$ cat config.mk
export PLATFORM = asap7
export DESIGN_NAME = rs_alu_scheduler
export DESIGN_NICKNAME = d
export VERILOG_FILES = /design/src/rtl/rs_alu_scheduler.sv
export SDC_FILE = /design/constraint.sdc
export NUM_CORES = 2
export LEC_CHECK = 0
export ABC_AREA = 1
export ABC_CLOCK_PERIOD_IN_PS = 950
export BUFFER_PORTS_ARGS = -buffer_cell BUFx4_ASAP7_75t_R
export CAP_MARGIN = 20
export CELL_PAD_IN_SITES_DETAIL_PLACEMENT = 1
export CELL_PAD_IN_SITES_GLOBAL_PLACEMENT = 2
export CORE_ASPECT_RATIO = 1.25
export CORE_MARGIN = 2
export CORE_UTILIZATION = 44
export CORNER = BC
export DETAILED_ROUTE_END_ITERATION = 8
export MAX_ROUTING_LAYER = M5
export PLACE_DENSITY_LB_ADDON = 0.1
export SLEW_MARGIN = 20
export SYNTH_ARGS = -nofsm -noshare
export SYNTH_HDL_FRONTEND = slang
export SYNTH_SLANG_ARGS = --single-unit
$ cat constraint.sdc
# times in ps, capacitances in fF
create_clock -name clk -period 950 [get_ports clk]
set_clock_uncertainty 20 [all_clocks]
set_input_delay 190 -clock clk [delete_from_list [all_inputs] [get_ports clk]]
set_output_delay 190 -clock clk [all_outputs]
set_load 2 [all_outputs]
$ cat src/rtl/rs_alu_scheduler.sv
// Reservation station for the integer ALU: buffers dispatched ops, snoops the
// ALU and LSB CDBs for pending operands, and issues one ready op per cycle.
module rs_alu_scheduler #(
  parameter int RS_SIZE = 16,
  parameter int ROB_W   = 4
) (
  input  logic             clk,
  input  logic             rst,
  input  logic             rdy,
  input  logic             clr,
  input  logic             DEC_sgn,
  input  logic [5:0]       DEC_opcode,
  input  logic [ROB_W-1:0] DEC_ROB_name,
  input  logic [31:0]      DEC_Vj,
  input  logic [31:0]      DEC_Vk,
  input  logic             DEC_Rj,
  input  logic             DEC_Rk,
  input  logic [ROB_W-1:0] DEC_Qj,
  input  logic [ROB_W-1:0] DEC_Qk,
  input  logic             ALU_CDB_sgn,
  input  logic [ROB_W-1:0] ALU_CDB_ROB_name,
  input  logic [31:0]      ALU_CDB_result,
  input  logic             LSB_CDB_sgn,
  input  logic [ROB_W-1:0] LSB_CDB_ROB_name,
  input  logic [31:0]      LSB_CDB_result,
  output logic             full,
  output logic             ALU_sgn,
  output logic [5:0]       ALU_opcode,
  output logic [ROB_W-1:0] ALU_ROB_name,
  output logic [31:0]      ALU_lhs,
  output logic [31:0]      ALU_rhs
);
  localparam int IDX_W = $clog2(RS_SIZE);
  localparam int CNT_W = IDX_W + 1;

  logic [RS_SIZE-1:0] busy_reg;
  logic [RS_SIZE-1:0] rj_reg;
  logic [RS_SIZE-1:0] rk_reg;
  logic [5:0]         opcode_reg [RS_SIZE];
  logic [ROB_W-1:0]   rob_reg    [RS_SIZE];
  logic [31:0]        vj_reg     [RS_SIZE];
  logic [31:0]        vk_reg     [RS_SIZE];
  logic [ROB_W-1:0]   qj_reg     [RS_SIZE];
  logic [ROB_W-1:0]   qk_reg     [RS_SIZE];

  logic [RS_SIZE-1:0] wake_j;
  logic [RS_SIZE-1:0] wake_k;
  logic [RS_SIZE-1:0] ready;
  logic [31:0]        wake_vj [RS_SIZE];
  logic [31:0]        wake_vk [RS_SIZE];

  // ALU CDB takes precedence over LSB CDB when selecting the captured value
  for (genvar gi = 0; gi < RS_SIZE; gi++) begin : g_entry
    logic alu_j, lsb_j, alu_k, lsb_k;
    assign alu_j = ALU_CDB_sgn && (ALU_CDB_ROB_name == qj_reg[gi]);
    assign lsb_j = LSB_CDB_sgn && (LSB_CDB_ROB_name == qj_reg[gi]);
    assign alu_k = ALU_CDB_sgn && (ALU_CDB_ROB_name == qk_reg[gi]);
    assign lsb_k = LSB_CDB_sgn && (LSB_CDB_ROB_name == qk_reg[gi]);
    assign wake_j[gi]  = busy_reg[gi] && rj_reg[gi] && (alu_j || lsb_j);
    assign wake_k[gi]  = busy_reg[gi] && rk_reg[gi] && (alu_k || lsb_k);
    assign wake_vj[gi] = alu_j ? ALU_CDB_result : LSB_CDB_result;
    assign wake_vk[gi] = alu_k ? ALU_CDB_result : LSB_CDB_result;
    assign ready[gi]   = busy_reg[gi] && !rj_reg[gi] && !rk_reg[gi];
  end

  // Same-cycle forwarding into the entry being dispatched
  logic        dec_alu_j, dec_lsb_j, dec_alu_k, dec_lsb_k;
  logic        dis_rj, dis_rk;
  logic [31:0] dis_vj, dis_vk;
  assign dec_alu_j = ALU_CDB_sgn && (ALU_CDB_ROB_name == DEC_Qj);
  assign dec_lsb_j = LSB_CDB_sgn && (LSB_CDB_ROB_name == DEC_Qj);
  assign dec_alu_k = ALU_CDB_sgn && (ALU_CDB_ROB_name == DEC_Qk);
  assign dec_lsb_k = LSB_CDB_sgn && (LSB_CDB_ROB_name == DEC_Qk);
  assign dis_rj = DEC_Rj && !(dec_alu_j || dec_lsb_j);
  assign dis_rk = DEC_Rk && !(dec_alu_k || dec_lsb_k);
  assign dis_vj = !DEC_Rj ? DEC_Vj : dec_alu_j ? ALU_CDB_result :
                  dec_lsb_j ? LSB_CDB_result : DEC_Vj;
  assign dis_vk = !DEC_Rk ? DEC_Vk : dec_alu_k ? ALU_CDB_result :
                  dec_lsb_k ? LSB_CDB_result : DEC_Vk;

  logic               free_found, issue_found, do_dispatch, full_next;
  logic [IDX_W-1:0]   free_idx, issue_idx;
  logic [RS_SIZE-1:0] busy_next;
  logic [CNT_W-1:0]   busy_cnt;

  // Descending scan so the lowest index wins for both allocation and issue
  always_comb begin
    free_found  = 1'b0;
    free_idx    = '0;
    issue_found = 1'b0;
    issue_idx   = '0;
    for (int i = RS_SIZE - 1; i >= 0; i--) begin
      if (!busy_reg[i]) begin
        free_found = 1'b1;
        free_idx   = IDX_W'(i);
      end
      if (ready[i]) begin
        issue_found = 1'b1;
        issue_idx   = IDX_W'(i);
      end
    end
  end

  assign do_dispatch = DEC_sgn && !full && free_found;

  always_comb begin
    busy_next = busy_reg;
    if (issue_found) busy_next[issue_idx] = 1'b0;
    if (do_dispatch) busy_next[free_idx] = 1'b1;
    busy_cnt = '0;
    for (int i = 0; i < RS_SIZE; i++) busy_cnt = busy_cnt + CNT_W'(busy_next[i]);
  end

  assign full_next = (busy_cnt == CNT_W'(RS_SIZE));

  always_ff @(posedge clk) begin
    if (rst) begin
      busy_reg     <= '0;
      full         <= 1'b0;
      ALU_sgn      <= 1'b0;
      ALU_opcode   <= '0;
      ALU_ROB_name <= '0;
      ALU_lhs      <= '0;
      ALU_rhs      <= '0;
    end else if (clr) begin
      busy_reg <= '0;
      full     <= 1'b0;
      ALU_sgn  <= 1'b0;
    end else if (rdy) begin
      busy_reg <= busy_next;
      full     <= full_next;
      ALU_sgn  <= issue_found;
      if (issue_found) begin
        ALU_opcode   <= opcode_reg[issue_idx];
        ALU_ROB_name <= rob_reg[issue_idx];
        ALU_lhs      <= vj_reg[issue_idx];
        ALU_rhs      <= vk_reg[issue_idx];
      end
      for (int i = 0; i < RS_SIZE; i++) begin
        if (wake_j[i]) begin
          vj_reg[i] <= wake_vj[i];
          rj_reg[i] <= 1'b0;
        end
        if (wake_k[i]) begin
          vk_reg[i] <= wake_vk[i];
          rk_reg[i] <= 1'b0;
        end
      end
      if (do_dispatch) begin
        opcode_reg[free_idx] <= DEC_opcode;
        rob_reg[free_idx]    <= DEC_ROB_name;
        vj_reg[free_idx]     <= dis_vj;
        vk_reg[free_idx]     <= dis_vk;
        rj_reg[free_idx]     <= dis_rj;
        rk_reg[free_idx]     <= dis_rk;
        qj_reg[free_idx]     <= DEC_Qj;
        qk_reg[free_idx]     <= DEC_Qk;
      end
    end else begin
      ALU_sgn <= 1'b0;
    end
  end
endmodule

==> impl_metrics.csv <==
group,metric,value,unit
outcome,status,"complete, but fails checks",
outcome,failed_checks,"max-slew violations",
synthesis,synth_top_cell_by_area,"DFFHQNx1",
floorplanning,fp.dieW,56.23,um
clocking,cts.repair.resized,0,
worst_hold_path,min_path_type,"reg -> reg",
route,wl_m2,21190,um
synthesis,ys_types,42,
clocking,clk_latency,95,ps
grt,grt_max_degree,92,
clocking,cts_setup_buffers,0,
clocking,cts_tree,"done",
pwr,power-per-cell-area,4431,nW/um^2
worst_setup_path,cp-end-kind,"register",
pwr,power.share.sequential,37.8,%
clocking,root_buffer,"BUFx16f",
synthesis,synth_commonest_cells,"NOR2x1, AO21x1, DFFHQNx1",
timing,rsz0062_at_grt,"false",
clocking,path_clk_slew,15,ps
timing,finalHoldViolations,0,
grt,first_global_vias,108400,
clocking,cts.sinks,1436,
clocking,cts_max_level,3,
timing,worst_pin_slew,425.0,ps
synthesis,synth_area_per_cell,0.1131,um^2
synthesis,yosysMostFrequentCell,"NOR2x1",
synthesis,syn_inst,13270,
floorplanning,fp.dieArea,3896,um^2
cells_and_area,fill_cells,22390,
timing,slew_headroom,-32.80,%
floorplanning,top_level_ports,239,
placed_design,place_hpwl,38020,um
worst_setup_path,crit_fanout,24,
job,maxCapViolations,0,
route,wl_m3,30480,um
route,ant_nets,0,
pwr,switching_power,0.002175,W
cells_and_area,layout-drive-gt1-share,17.05,%
floorplanning,initial_utilization,44.21,%
timing,setup_violations,0,
cells_and_area,area_delta_synth_final,1.866,%
worst_setup_path,crit_type,"reg -> reg",
synthesis,yosys_most_used_dff,"DFFHQNx1",
pwr,internal_power,0.004598,W
route,wl_per_cell,4.552,um
clocking,numCtsBuffers,82,
pwr,pwr-share-clk,34.8,%
cells_and_area,nets,12720,
synthesis,ys_async_sr_fraction,0,%
grt,grt_pass1_wl,80780,um
pwr,p_sw_share,32.10,%
timing,fin_tns_setup,0,ps
timing,slew_viol_final,58,
route,dr.pass1.iters,5,
pwr,ir_drop,4.564,mV
synthesis,synth.top_cell.area_share,27.91,%
floorplanning,die_h,69.29,um
clocking,clockBufferDepth,3,
pwr,p_comb_share,27.4,%
route,dr_total_vias,126300,
route,wl,60710,um
synthesis,synth_seq_cells,1436,
floorplanning,rows,241,
grt,grt_usage,23.24,%
placed_design,portBuffers,238,
synthesis,yosys_warnings,1,
route,drt_iter0_drc,1967,
cells_and_area,antenna-diode-count,0,
route,viasPerCell,9.468,
clocking,ctsHoldBuffers,0,
placed_design,finalWeightedCongestion,0.6903,
timing,fin_crit,738.6,ps
worst_setup_path,critical_path_required,1012,ps
route,post-route-drc-count,0,
synthesis,yosys-top-cells-area,"DFFHQNx1, NOR2x1, AO21x1",
floorplanning,fp.coreArea,3394,um^2
synthesis,syn-cell-area,1501,um^2
route,m4_length,7366,um
grt,grt_overflow_total,0,
synthesis,yosysSeqAreaShare,27.91,%
synthesis,syn_nets,13440,
timing,period_share,77.75,%
worst_setup_path,startpoint_type,"register",
pwr,finalPower,0.006773,W
worst_setup_path,cp.arrival,801,ps
timing,fmax,1354,MHz
pwr,p_leak,1013,nW
==> cells by family after synthesis <==
logic type / Yosys count / synth area share [%]
adders and majority gates: 8 / 0.1088
DFF: 1436 / 27.91
AOI/OAI and AO/OA: 5207 / 35.51
and+or+nand+nor: 4066 / 24.07
xor gates and xnor gates: 250 / 2.672
buffers and inverters: 2301 / 9.735
==> power groups by stage <==
stage	Combinational, W	Clock, W	Sequential, W
after floorplan	0.00145	0	0.00262
after global placement	0.00180	0	0.00264
after detailed placement	0.00181	0	0.00264
after CTS	0.00182	0.00236	0.00256
after global routing	0.00190	0.00242	0.00256
final	0.00186	0.00236	0.00256
==> worst max-delay path: stages (launching register included) <==
cell	delay, ps
DFFHQNx1	45
INVx1	24
AND3x1	32
NOR2x1	18
INVx1	10
AO21x1	15
NAND2x1	7
AO21x2	39
INVx3	57
NOR2x2	87
AO21x1	37
AND2x2	17
INVx1	10
FAx1	50
FAx1	56
FAx1	52
FAx1	59
INVx1	14
AND3x1	19
AND3x1	20
OAI21x1	9
NAND2x1	9
==> final timing paths <==
check,slack [ps],to,cells after the start,from
worst max-delay path,211,full$_SDFFE_PP0P_,21,busy_reg[7]$_SDFFE_PP0P_
worst min-delay path,15,vk_reg[2][4]$_DFFE_PP_,1,vk_reg[2][4]$_DFFE_PP_
worst max register to register,211,full$_SDFFE_PP0P_,21,busy_reg[7]$_SDFFE_PP0P_
worst min register to register,15,vk_reg[2][4]$_DFFE_PP_,1,vk_reg[2][4]$_DFFE_PP_
==> through the flow <==
stage	area (um^2)	cells	worst slack, ps	hold slack [ps]	util, %
3_3_place_gp	1478	13180	215.0	14.65	43.54
4_1_cts	1526	13330	223.2	15.37	44.95
6_report	1529	13340	211.4	15.22	45.03
2_1_floorplan	1501	13270	335.9	14.02	-
5_1_grt	1529	13340	191.2	15.57	45.03
3_5_place_dp	1479	13180	220.1	14.99	43.57
==> per-layer routing <==
metal / GRT usage (%) / vias up / part of all wire [%]
M1: - / 42150 / -
M2: 39.10 / 74040 / 35
M3: 38.66 / 9245 / 50
M4: 5.455 / 846 / 12
M5: 3.082 / 0 / 2.8
M6: - / 0 / 0
M7: - / - / 0
==> cell usage in the layout (no fill, tap or decap), types with 3 or more instances in the layout <==
| cell | count |
|---|---|
| AND4x1 | 34 |
| BUFx4 | 238 |
| INVx1 | 918 |
| BUFx2 | 15 |
| BUFx3 | 215 |
| FAx1 | 8 |
| OR4x1 | 3 |
| AND3x1 | 149 |
| BUFx16f | 13 |
| INVx5 | 5 |
| AOI22x1 | 228 |
| NOR2x1 | 2712 |
| INVx2 | 18 |
| OR5x2 | 31 |
| OAI21x1 | 513 |
| AO21x1 | 2504 |
| NOR2x2 | 21 |
| OR5x1 | 34 |
| DFFHQNx1 | 1436 |
| AND2x2 | 93 |
| AOI21x1 | 915 |
| OA21x2 | 913 |
| INVx6 | 3 |
| NAND2x1 | 937 |
| BUFx24 | 90 |
| AO22x1 | 20 |
| BUFx6f | 85 |
| OA22x2 | 69 |
| NAND2x2 | 10 |
| INVx3 | 23 |
| AOI221x1 | 28 |
| BUFx12 | 11 |
| XNOR2x2 | 225 |
| BUFx4f | 7 |
| NOR3x2 | 20 |
| NAND3x1 | 6 |
| OAI22x1 | 11 |
| XOR2x2 | 25 |
| AND2x4 | 4 |
==> layout make-up <==
class,count,area (um^2),area share (%)
well taps,725,21.14,1.383
repair buffers,550,59.34,3.882
multi-input cells,9531,940.7,61.54
inverters,945,41.87,2.739
clock inverters,26,2.595,0.1698
flip-flops and latches,1436,418.7,27.39
clock buffers,124,44.16,2.889
Power figures use the tool's default switching activity.
